`config.mk`:
```
export PLATFORM = ihp-sg13g2
export DESIGN_NAME = mux_rr_reg
export DESIGN_NICKNAME = d
export VERILOG_FILES = /design/src/rtl/mux_rr_reg_pkg.sv /design/src/rtl/mux_rr_reg_rr_arbiter.sv /design/src/rtl/mux_rr_reg.sv
export SDC_FILE = /design/constraint.sdc
export NUM_CORES = 1
export LEC_CHECK = 0
export BUFFER_PORTS_ARGS = -buffer_cell sg13g2_buf_1
export CAP_MARGIN = 20
export CORE_UTILIZATION = 40
export CTS_CLUSTER_SIZE = 7
export DETAILED_ROUTE_END_ITERATION = 6
export PLACE_DENSITY = 0.77
export SYNTH_ARGS = -nofsm -noshare
export SYNTH_HDL_FRONTEND = slang
export SYNTH_HIERARCHICAL = 1
export SYNTH_SLANG_ARGS = --single-unit
```
`constraint.sdc`:
```
create_clock -name clock -period 1 [get_ports clock]
set_input_delay 0.2 -clock clock [delete_from_list [all_inputs] [get_ports clock]]
set_output_delay 0.2 -clock clock [all_outputs]
set_load 0.01 [all_outputs]
```
`src/rtl/mux_rr_reg_pkg.sv`:
```
// Shared definitions for the registered N-channel bus selector:
// output-register state encoding and selection-mode constants.
package mux_rr_reg_pkg;

    typedef enum logic {
        ST_EMPTY = 1'b0,
        ST_FULL  = 1'b1
    } state_e;

    localparam int MODE_SEL = 0;
    localparam int MODE_RR  = 1;

endpackage

```
`src/rtl/mux_rr_reg_rr_arbiter.sv`:
```
// Combinational round-robin arbiter: grants the first requesting channel
// found searching upward from ptr+1, wrapping CHANNELS-1 -> 0.
module rr_arbiter #(
    parameter int CHANNELS = 4,
    parameter int SEL_W    = 2
) (
    input  logic [CHANNELS-1:0] req,
    input  logic [SEL_W-1:0]    ptr,
    output logic [SEL_W-1:0]    grant,
    output logic                grant_valid
);

    localparam logic [SEL_W-1:0] LAST = SEL_W'(CHANNELS - 1);

    logic [SEL_W-1:0] idx;

    always_comb begin
        // NOTE: every output and temporary gets a default before the search
        // loop, so no path through the block leaves a value held (no latch).
        grant       = '0;
        grant_valid = 1'b0;
        idx         = ptr;
        for (int k = 0; k < CHANNELS; k++) begin
            idx = (idx == LAST) ? '0 : idx + 1'b1;
            if (!grant_valid && req[idx]) begin
                grant       = idx;
                grant_valid = 1'b1;
            end
        end
    end

endmodule

```
`src/rtl/mux_rr_reg.sv`:
```
// Registered N-channel W-bit bus selector with valid/ready on both sides;
// picks a producer by explicit select (MODE_SEL) or round-robin (MODE_RR).
module mux_rr_reg
    import mux_rr_reg_pkg::*;
#(
    parameter int WIDTH    = 16,
    parameter int CHANNELS = 4,
    parameter int SEL_W    = 2,
    parameter int MODE     = MODE_SEL
) (
    input  logic                      clock,
    input  logic                      reset,
    input  logic [CHANNELS*WIDTH-1:0] in_data,
    input  logic [CHANNELS-1:0]       in_valid,
    output logic [CHANNELS-1:0]       in_ready,
    input  logic [SEL_W-1:0]          sel,
    output logic [WIDTH-1:0]          out_data,
    output logic [SEL_W-1:0]          out_chan,
    output logic                      out_valid,
    input  logic                      out_ready
);

    state_e                 state;
    state_e                 state_next;
    logic [SEL_W-1:0]       grant;
    logic                   grant_valid;
    logic                   can_load;
    logic                   load;
    logic [CHANNELS-1:0]    hit;
    logic [CHANNELS:0][WIDTH-1:0] or_chain;

    generate
        if (MODE == MODE_RR) begin : g_rr
            logic [SEL_W-1:0] ptr;
            logic             sel_unused;

            assign sel_unused = ^sel;

            rr_arbiter #(
                .CHANNELS (CHANNELS),
                .SEL_W    (SEL_W)
            ) u_arb (
                .req         (in_valid),
                .ptr         (ptr),
                .grant       (grant),
                .grant_valid (grant_valid)
            );

            // ptr only advances on an accepted transfer, never on stalls.
            always_ff @(posedge clock) begin
                if (reset) begin
                    ptr <= SEL_W'(CHANNELS - 1);
                end else if (load) begin
                    ptr <= grant;
                end
            end
        end else begin : g_sel
            // Zero-extended so an out-of-range sel reads a 0 request bit.
            logic [2**SEL_W-1:0] valid_ext;

            always_comb begin
                valid_ext                 = '0;
                valid_ext[CHANNELS-1:0]   = in_valid;
            end

            assign grant       = sel;
            assign grant_valid = valid_ext[sel];
        end
    endgenerate

    assign can_load = (state == ST_EMPTY) || out_ready;
    assign load     = grant_valid && can_load && !reset;

    // One-hot decode of the grant drives both in_ready and the data mux.
    assign or_chain[0] = '0;
    for (genvar i = 0; i < CHANNELS; i++) begin : g_chan
        assign hit[i]        = (grant == SEL_W'(i));
        assign in_ready[i]   = load && hit[i];
        assign or_chain[i+1] = or_chain[i] | (hit[i] ? in_data[i*WIDTH +: WIDTH] : '0);
    end

    always_comb begin
        state_next = state;
        if (load) begin
            state_next = ST_FULL;
        end else if ((state == ST_FULL) && out_ready) begin
            state_next = ST_EMPTY;
        end
    end

    always_ff @(posedge clock) begin
        // NOTE: sequential state uses non-blocking assignments so every
        // register samples pre-edge values regardless of statement order.
        if (reset) begin
            state    <= ST_EMPTY;
            // NOTE: the data/channel registers are reset as well, because a
            // discarded word must read back as 0 after reset.
            out_data <= '0;
            out_chan <= '0;
        end else begin
            state <= state_next;
            if (load) begin
                out_data <= or_chain[CHANNELS];
                out_chan <= grant;
            end
        end
    end

    assign out_valid = (state == ST_FULL);

endmodule

```
Yosys cells after proc, flatten, opt, wreduce, memory -nomap -nowiden. Cells that the tools add are included.

Bitwise logic cells: 4. Equality and inequality tests: 3. Reductions and logical operators: 11. Muxes and demuxes: 8. $lt $le $gt $ge: 1.

Operators with widths (number): $mux 16 (4); $or 16x16->16 (3); $logic_and 1x1->1 (7); $eq 2x2->1 const B (2); $lt 2x3->1 const B (1); $mux 1 (3); $bmux 1 s2 (1); $eq 2x1->1 const B (1); $logic_not 2->1 (1); $reduce_bool 2->1 (1); $logic_not 1->1 (1); $logic_or 1x1->1 (1); $not 1->1 (1).

Bits of input ports: 73. Output and inout port bits: 23. Register bits after elaboration: 19. Logic and storage cells: 30.

Depth between registers and ports, before layout. Gate-level depths: netlist (run 1).

Depth in word-level cells: 5. Depth in mapped cells: 6. Gate-level depth less buffers: 4.

Worst setup path after synthesis (run 1). Ideal clock, no wire load.

Path kind: in2out. From: input sel[1]. To: output in_ready[0]. Data arrival time: 0.757 ns. Slack: 0.043 ns. Stages on the path: 4. Path buffers: 1. Path through: mux4_1 nand3_1 buf_2 nor3_1.

Word-level cells in the longest chain between the ends: 5. Elaborated cells on any way between the ends: 6. Classes of those cells: mux (2); reduce/logical (4).

RTL lines: start, declared (line mux_rr_reg.sv:16) `input logic [SEL_W-1:0] sel,`; $bmux 1 s2 (line mux_rr_reg.sv:67) `assign grant_valid = valid_ext[sel];`; $mux 1 (not written as such) (line mux_rr_reg.sv:67); $logic_and 1x1->1 (2 in a row) (line mux_rr_reg.sv:72) `assign load = grant_valid && can_load && !reset;`; $logic_and 1x1->1 (*) (line mux_rr_reg.sv:78) `assign in_ready[i] = load && hit[i];`; end, declared (line mux_rr_reg.sv:15) `output logic [CHANNELS-1:0] in_ready,`.

Every way passes the cells marked *; elsewhere a longest branch is shown, timed or not. The select of a mux whose other input is x is not followed.

Worst setup path after layout (run 1).
From: register state, in the netlist out_valid. To: output in_ready[2].

Word-level cells in the longest chain between the ends: 5.

RTL lines: start, declared (line mux_rr_reg.sv:23) `state_e state;`; start signal, assigned (line mux_rr_reg.sv:101) `state <= state_next;`; $not 1->1 (line mux_rr_reg.sv:71) `assign can_load = (state == ST_EMPTY) || out_ready;`; $logic_or 1x1->1 (line mux_rr_reg.sv:71); $logic_and 1x1->1 (2 in a row) (line mux_rr_reg.sv:72); $logic_and 1x1->1 (line mux_rr_reg.sv:78).

No other way between the ends.

==> flow_metrics.env, run 1 <==
export IMPL_dp_worst_setup_slack_ns=-0.1630
export IMPL_drive_gt1_share_pct=17.79
export IMPL_criticalPathCategory="flop to primary output"
export IMPL_worst_slew_pin_slew_ns=0.2485
export IMPL_dpl_cell_count=240
export IMPL_irDropWorstVdd_mv=4.507
export IMPL_hold_viol=0
export IMPL_route_metal3_wl_mm=2.157
export IMPL_relSlewSlack_pct=90.09
export IMPL_setup_tns_ns=-0.1853
export IMPL_cts_inserted_buffers=5
export IMPL_drtAntennaViolNets=0
export IMPL_final_common_cell="buf_1"
export IMPL_endpoint_kind="primary output"
export IMPL_worst_ep_arrival_time_ns=0.86
export IMPL_cts_buffer_depth=2
export IMPL_hold_path_class="input pin to flop"
export IMPL_clk_pin_slew_worst_paths_ns=0.04
export IMPL_yosysSeqAreaShare_pct=39.34
export IMPL_die_area_mm2=0.01252
export IMPL_postRouteWirelength_mm=6.149
export IMPL_track_usage_pct=6.746
export IMPL_place_area_mm2=0.003260
export IMPL_cts_tree="done"
export IMPL_routedWlPerCell_um=24.30
export IMPL_grt_pass1_wl_mm=9.158
export IMPL_finalSetupViolations=4
export IMPL_final_min_period_over_clock_period_pct=105.6
export IMPL_grt_pass1_vias=1309
export IMPL_vias=1252
export IMPL_rows=19
export IMPL_die_y_um=111.9
export IMPL_synth_warning_count=3
export IMPL_dr_pass1_iters=4
export IMPL_fin_skew_ns=0.003402
export IMPL_cp_required_ns=0.80
export IMPL_io_pins=96
export IMPL_layout_setup_ws_ns=-0.05614
export IMPL_syn_mean_instance_area_um2=20.94
export IMPL_worstSkewPairLatency_ns=0.18
export IMPL_hold_buffers=0
export IMPL_drv_fanout=0
export IMPL_antenna_found_initial=0
export IMPL_htree_num_levels=2
export IMPL_portBuffers=95
export IMPL_layout_common_cells="buf_1, nand2_1, dfrbpq_1, tiehi, mux4_1"
export IMPL_grt_overflow=0
export IMPL_nFillCells=308
export IMPL_ff2ff_setup_slack_ns=0.05
export IMPL_status="finished, violations left"
export IMPL_drt_metal2_wl_mm=3.809
export IMPL_timing_final_crit_period_ns=1.056
export IMPL_diodes=0
export IMPL_drv_slew=0
export IMPL_final_util_pct=63.32
export IMPL_syn_inst=113
export IMPL_drv_cap=0
export IMPL_gp_congestion=0.5476
export IMPL_nNetsFinal=327
export IMPL_start_util_pct=43.16
export IMPL_drtIter0Drc=33
export IMPL_tap_cells=0
export IMPL_wl_metal4_um=182
export IMPL_cts_root_buf="buf_4"
export IMPL_coreArea_mm2=0.005481
export IMPL_power_leakage_nw=141.8
export IMPL_drc=0
export IMPL_power_density_mw_per_mm2=528.6
export IMPL_ys_seq_elements=19
export IMPL_critPathMaxFanout=3
export IMPL_synth_distinct_cells=20
export IMPL_fin_cells=253
export IMPL_max_freq_mhz=946.8
export IMPL_start_kind="flop"
export IMPL_dp_hpwl_mm=5.290
export IMPL_grt_max_degree=9
export IMPL_postLayoutCellArea_mm2=0.003471
export IMPL_fin_total_pwr_mw=1.835
export IMPL_area_growth_pct=46.70
export IMPL_via_per_inst=4.949
export IMPL_syn_area_mm2=0.002366
export IMPL_die_x_um=111.9
export IMPL_clock_sinks=19
export IMPL_whs_ns=0.2733
export IMPL_rsz0062_at_grt="yes"
export IMPL_violations="setup timing"
==> metal layers <==
layer,up-vias,share of wire [%],track usage (%)
Metal1,703,-,-
Metal2,525,62,19.85
Metal3,24,35,8.609
Metal4,0,3.0,0
Metal5,-,0,0
==> worst max-delay path, cell delays in order (launching register included) <==
cell      delay, ns
dfrbpq_1       0.18
nand2b_1       0.05
buf_2          0.08
nand4_1        0.17
nor2_1         0.09
buf_2          0.10
==> state kept, by name, indices dropped and copies added, names as in the netlist <==
signal	cells
out_valid	1
out_data	16
out_chan	2
==> path summary, 6_finish.rpt <==
path,start,to,depth (start not counted)
hold / removal,reset,out_chan[1],3
setup reg to reg,out_valid,out_chan[0],7
setup / recovery,out_valid,in_ready[2],5
hold reg to reg,out_data[8],out_data[8],2
==> cells in the mapped netlist <==
cell type,count,area (µm²)
a21oi_1,9,81.65
a21oi_2,10,145.2
and3_1,1,12.70
buf_1,4,29.03
buf_16,1,45.36
buf_2,2,18.14
buf_4,1,14.52
buf_8,2,47.17
dfrbpq_1,19,930.8
inv_1,3,16.33
mux2_1,1,18.14
mux4_1,17,647.7
nand2_1,25,181.4
nand2_2,10,108.9
nand2b_1,1,9.072
nand3_1,1,9.072
nand4_1,1,10.89
nor2_1,2,14.52
nor3_1,2,18.14
tiehi,1,7.258
==> area by class of cell <==
type | instances | area (µm²) | area share [%]
clock buffers | 5 | 72.58 | 2.091
clock inverters | 1 | 5.443 | 0.1568
inverters | 3 | 16.33 | 0.4705
multi-input cells | 80 | 1272 | 36.64
flip-flops and latches | 19 | 930.8 | 26.82
tie cells | 19 | 137.9 | 3.973
repair buffers | 126 | 1036 | 29.85
==> report_power, final <==
group / internal [mW] / total [mW] / switching, mW
registers: 1.09 / 1.10 / 0.0124
clock network: 0.187 / 0.352 / 0.165
logic: 0.215 / 0.384 / 0.169
==> what timing repair did <==
item,4_1_cts,5_1_grt
endpoints found under the hold margin,0,0
setup buffers,3,5
endpoints found under the setup margin,4,9
resized for setup,11,5
pin swaps,4,7
==> logic make-up (layout without fill, tap and decap cells) <==
family | Yosys count | in the layout | share of synthesized area (%)
compound gates | 19 | 19 | 9.586
buf+inv | 13 | 135 | 7.209
flops | 19 | 19 | 39.34
mux | 18 | 18 | 28.14
other cells | 1 | 19 | 0.3067
simple gates | 43 | 43 | 15.41
No activity file was read; power rests on OpenSTA's default activity.
==> inputs of run 2 (changes only) <==
CORE_UTILIZATION = 48   (was 40)
PLACE_DENSITY = 0.83   (was 0.77)
clock period = 1.4 ns   (was 1 ns; I/O delays follow)
==> run 2 against run 1 <==
Worst setup slack better by 0.18 ns. Wire length fell by 7.8%. Utilization grew 4.6 points. Sequential share of layout area grew 2.1 points. Critical path depth stayed put. Critical path type is now input pin to primary output. The flow now finishes without violations. Clock power decreased by 28%.
==> flow_metrics.env, run 2 (synthesized netlist as in run 1, its figures left out) <==
export IMPL_io_pins=96
export IMPL_final_util_pct=67.93
export IMPL_setup_tns_ns=0
export IMPL_via_per_inst=5.076
export IMPL_layout_common_cells="buf_1, nand2_1, dfrbpq_1, tiehi, mux4_1"
export IMPL_power_density_mw_per_mm2=396.8
export IMPL_diodes=0
export IMPL_drv_cap=0
export IMPL_antenna_found_initial=0
export IMPL_final_common_cell="buf_1"
export IMPL_grt_pass1_wl_mm=8.654
export IMPL_vias=1198
export IMPL_cts_root_buf="buf_4"
export IMPL_power_switching_share_pct=18.98
export IMPL_die_x_um=105.2
export IMPL_drtAntennaViolNets=0
export IMPL_post_cts_setup_buffers=0
export IMPL_finalSetupViolations=0
export IMPL_dr_pass1_iters=4
export IMPL_hold_buffers=0
export IMPL_cts_inserted_buffers=5
export IMPL_worst_path_stages=5
export IMPL_cts_tree="done"
export IMPL_regMostFlops="out_data"
export IMPL_largest_register_ffs=16
export IMPL_drv_fanout=0
export IMPL_track_usage_pct=7.137
export IMPL_endpoint_kind="primary output"
export IMPL_timing_final_crit_period_ns=1.280
export IMPL_pwr_share_clk_pct=19.8
export IMPL_relSlewSlack_pct=90.65
export IMPL_rr_endpoint="out_data[13]"
export IMPL_rsz0062_at_grt="no"
export IMPL_grt_overflow=0
export IMPL_power_leakage_nw=111.1
export IMPL_power_report_internal_total_mw=1.034
export IMPL_ff2ff_setup_slack_ns=0.34
export IMPL_routedWlPerCell_um=24.03
export IMPL_worst_slew_pin_slew_ns=0.2344
export IMPL_tap_cells=0
export IMPL_path_cells="buf_1 > mux4_1 > nand3_1 > nor3_1 > buf_1"
export IMPL_gp_congestion=0.5643
export IMPL_nNetsFinal=310
export IMPL_drive_gt1_share_pct=11.86
export IMPL_crit_end="in_ready[0]"
export IMPL_max_stage_delay_ns=0.23
export IMPL_hold_path_class="flop to flop"
export IMPL_path_common_cell="buf_1"
export IMPL_status="completed"
export IMPL_fin_skew_ns=0.004188
export IMPL_worst_ep_arrival_time_ns=1.00
export IMPL_drv_slew=0
export IMPL_worstSkewPairLatency_ns=0.19
export IMPL_seq_power_share_pct=61.6
export IMPL_cp_required_ns=1.12
export IMPL_r2r_start="out_valid"
export IMPL_drc=0
export IMPL_start_util_pct=49.96
export IMPL_area_growth_pct=35.97
export IMPL_max_freq_mhz=781.1
export IMPL_start_kind="input pin"
export IMPL_clk_pin_slew_worst_paths_ns=0.04
export IMPL_htree_num_levels=2
export IMPL_hold_viol=0
export IMPL_clock_sinks=19
export IMPL_cts_buffer_depth=2
export IMPL_critPathMaxFanout=4
export IMPL_drtIter0Drc=49
export IMPL_criticalPathCategory="input pin to primary output"
export IMPL_cp_num_buf_inv=2
export IMPL_startpoint="sel[1]"
export IMPL_postRouteWirelength_mm=5.671
export IMPL_cpMaxStageDelayCell="mux4_1"
export IMPL_power_switching_mw=0.2423
export IMPL_cts_resized=0
export IMPL_crit_family="simple AND/OR/NAND/NOR gates"
export IMPL_final_min_period_over_clock_period_pct=91.45
export IMPL_power_frac_comb_pct=18.7
export IMPL_coreArea_mm2=0.004736
export IMPL_irDropWorstVdd_mv=5.129
export IMPL_reg2reg_depth=6
export IMPL_grt_pass1_vias=1318
export IMPL_dp_hpwl_mm=5.066
export IMPL_die_y_um=105.2
export IMPL_die_area_mm2=0.01107
export IMPL_rows=18
export IMPL_grt_max_degree=9
export IMPL_portBuffers=95
==> run 2: cell types whose count changed in the layout (fill, tap and decap cells not counted), moves of 2 or more <==
cell	change
buf_8	-3
buf_4	-2
nor3_2	-2
buf_2	-8
buf_1	-3
nor3_1	+2
==> run 2: layout make-up <==
class	count	area [µm²]
clock buffer	5	72.58
timing repair buffer	109	796.5
sequential	19	930.8
clock inverter	1	5.443
multi-input combinational	80	1257
inverter	3	16.33
fill	243	1519
tie	19	137.9
==> run 2: how the worst min path moves through the flow <==
stage	startpoint	to	slack [ns]	cells past startpoint
floorplan	out_chan[0]	out_chan[0]	0.30	2
global placement	out_data[10]	out_data[10]	0.29	2
detailed placement	out_data[12]	out_data[12]	0.29	2
CTS	out_data[12]	out_data[12]	0.30	2
global route	out_chan[0]	out_chan[0]	0.31	2
finish	out_data[12]	out_data[12]	0.30	2
==> run 2: routing by layer <==
layer | vias up | track usage, % | wire length (µm)
Metal2 | 522 | 19.97 | 3557
Metal4 | 0 | 0 | 29
Metal3 | 7 | 9.910 | 2084
Metal5 | - | 0 | 0
Metal1 | 669 | - | -
==> run 2: power by group through the flow <==
stage | logic, mW | registers [mW] | clock network (mW)
CTS | 0.239 | 0.786 | 0.259
global route | 0.261 | 0.787 | 0.281
finish | 0.238 | 0.786 | 0.253
floorplan | 0.156 | 0.800 | 0
detailed placement | 0.239 | 0.795 | 0
global placement | 0.232 | 0.795 | 0
==> run 2: worst min-delay path: cells and delay by family (launching register included) <==
family	cells	cell delay, ns
flops	1	0.18
compound gates	1	0.05
simple gates	1	0.03
==> run 2: through the flow <==
step                      instances  power [mW]  cell area [µm²]  setup WS, ns  hold WS [ns]
final                           236       1.277             3217        0.1198        0.2995
after floorplan                 131      0.9567             2497        0.2826        0.3032
after global placement          230       1.027             3139        0.1061        0.2855
after CTS                       236       1.284             3217        0.1201        0.3017
after detailed placement        230       1.034             3139       0.06331        0.2901
after global routing            236       1.330             3217       0.07143        0.3141
==> inputs of run 3 (changes only) <==
CORE_ASPECT_RATIO = 1.2   (was unset)
CORE_UTILIZATION = 44   (was 48)
PLACE_DENSITY = 0.77   (was 0.83)
clock period = 1.2 ns   (was 1.4 ns; I/O delays follow)
==> run 3 against run 2 <==
Hold slack lost 0.0019 ns. Count of clock-buffer cells in the layout is the same. Register-to-register slack lost 0.18 ns. Total power grew 18%. Global-route usage grew 0.25 points. Flip-flop and latch count is the same. Via count grew 2.1%. Highest routed layer unchanged.
==> flow_metrics.env, run 3 (synthesized netlist as in run 1, its figures left out) <==
export IMPL_status="completed"
export IMPL_worstSkewPairLatency_ns=0.19
export IMPL_drc=0
export IMPL_relSlewSlack_pct=89.98
export IMPL_cp_required_ns=0.96
export IMPL_dp_hpwl_mm=5.482
export IMPL_fin_skew_ns=0.002383
export IMPL_clk_pin_slew_worst_paths_ns=0.04
export IMPL_drtAntennaViolNets=0
export IMPL_timing_final_crit_period_ns=1.163
export IMPL_nFillCells=289
export IMPL_layout_setup_ws_ns=0.03707
export IMPL_die_x_um=101.9
export IMPL_htree_num_levels=2
export IMPL_power_density_mw_per_mm2=456.4
export IMPL_drv_slew=0
export IMPL_vias=1223
export IMPL_die_y_um=115.3
export IMPL_startpoint="sel[1]"
export IMPL_final_min_period_over_clock_period_pct=96.91
export IMPL_worst_slew_pin_slew_ns=0.2513
export IMPL_track_usage_pct=7.388
export IMPL_cts_inserted_buffers=5
export IMPL_regMostFlops="out_data"
export IMPL_portBuffers=95
export IMPL_die_area_mm2=0.01176
export IMPL_layout_common_cells="buf_1, nand2_1, dfrbpq_1, tiehi, mux4_1"
export IMPL_rr_endpoint="out_data[12]"
export IMPL_tap_cells=0
export IMPL_grt_pass1_wl_mm=9.280
export IMPL_endpoint_kind="primary output"
export IMPL_cts_root_buf="buf_4"
export IMPL_start_kind="input pin"
export IMPL_criticalPathCategory="input pin to primary output"
export IMPL_globalRoutemetal3Util_pct=8.634
export IMPL_diodes=0
export IMPL_worst_ep_arrival_time_ns=0.92
export IMPL_hold_path_depth=2
export IMPL_coreArea_mm2=0.005008
export IMPL_hold_viol=0
export IMPL_metal4_usage_pct=0
export IMPL_grtUsagemetal2_pct=22.83
export IMPL_critPathMaxFanout=3
export IMPL_irDropWorstVdd_mv=2.537
export IMPL_cts_buffer_depth=2
export IMPL_hold_path_class="flop to flop"
export IMPL_rsz0062_at_grt="yes"
export IMPL_drv_fanout=0
export IMPL_nNetsFinal=315
export IMPL_r2r_start="out_valid"
export IMPL_reg2reg_depth=8
export IMPL_postRouteWirelength_mm=6.164
export IMPL_start_util_pct=47.25
export IMPL_routedWlPerCell_um=25.58
export IMPL_finalSetupViolations=0
export IMPL_hold_start="out_data[11]"
export IMPL_drv_cap=0
export IMPL_rows=20
export IMPL_final_common_cell="buf_1"
export IMPL_largest_register_ffs=16
export IMPL_io_pins=96
export IMPL_grt_overflow=0
export IMPL_grt_pass1_vias=1290
export IMPL_setup_tns_ns=0
export IMPL_dp_worst_setup_slack_ns=0.002734
export IMPL_clock_sinks=19
export IMPL_grt_busiest_layer="Metal2"
export IMPL_ff2ff_setup_slack_ns=0.16
export IMPL_drive_gt1_share_pct=14.11
export IMPL_gp_congestion=0.5580
export IMPL_area_growth_pct=39.26
export IMPL_hold_buffers=0
export IMPL_antenna_found_initial=0
export IMPL_dr_pass1_iters=4
export IMPL_grt_max_degree=9
export IMPL_whs_endpoint="out_data[11]"
export IMPL_max_freq_mhz=859.9
export IMPL_drtIter0Drc=47
export IMPL_via_per_inst=5.075
export IMPL_power_leakage_nw=117.5
export IMPL_cts_tree="done"
## run 3: cell count changes in the layout (fill, tap and decap cells not counted)
cell,change
buf_8,+1
buf_2,+2
buf_1,-1
buf_4,+3
## run 3: routing by layer
metal	vias to the layer above	wire, µm
Metal5	-	0
Metal3	27	1927
Metal4	0	130
Metal1	680	-
Metal2	516	4107
## run 3: how the worst max path moves through the flow
stage,end,cells past startpoint
floorplan,in_ready[0],4
global placement,out_data[6],6
detailed placement,out_data[6],6
CTS,in_ready[0],5
global route,in_ready[0],5
finish,in_ready[0],5
## run 3: cell type report
cell class / count / area [µm²] / area share (%)
sequential: 19 / 930.8 / 28.25
clock buffer: 5 / 72.58 / 2.203
inverter: 3 / 16.33 / 0.4956
multi-input combinational: 80 / 1257 / 38.16
timing repair buffer: 114 / 874.5 / 26.54
clock inverter: 1 / 5.443 / 0.1652
tie: 19 / 137.9 / 4.185
## run 3: worst max-delay path, stage by stage
cell and delay, ns:
buf_1 0.07, mux4_1 0.24, nand3_1 0.13, nor3_1 0.12
buf_2 0.12
## run 3: where the power goes
group / switching, mW / internal [mW]
Combinational: 0.138 / 0.156
Clock: 0.138 / 0.155
Sequential: 0.0107 / 0.906
## run 3: what timing repair did
item | 4_1_cts | 5_1_grt
setup endpoints to repair | 0 | 4
gates resized for setup | 0 | 2
setup buffers | 0 | 2
## run 3: metrics by stage
step           std cells  cell area (µm²)  hold WS (ns)  total power [mW]  util (%)
4_1_cts              239             3273        0.2910             1.515     65.36
5_1_grt              241             3295        0.3077             1.572     65.80
3_3_place_gp         233             3195        0.2848             1.208     63.80
3_5_place_dp         233             3195        0.2901             1.218     63.80
2_1_floorplan        131             2497        0.3032             1.116         -
6_report             241             3295        0.2976             1.504     65.80
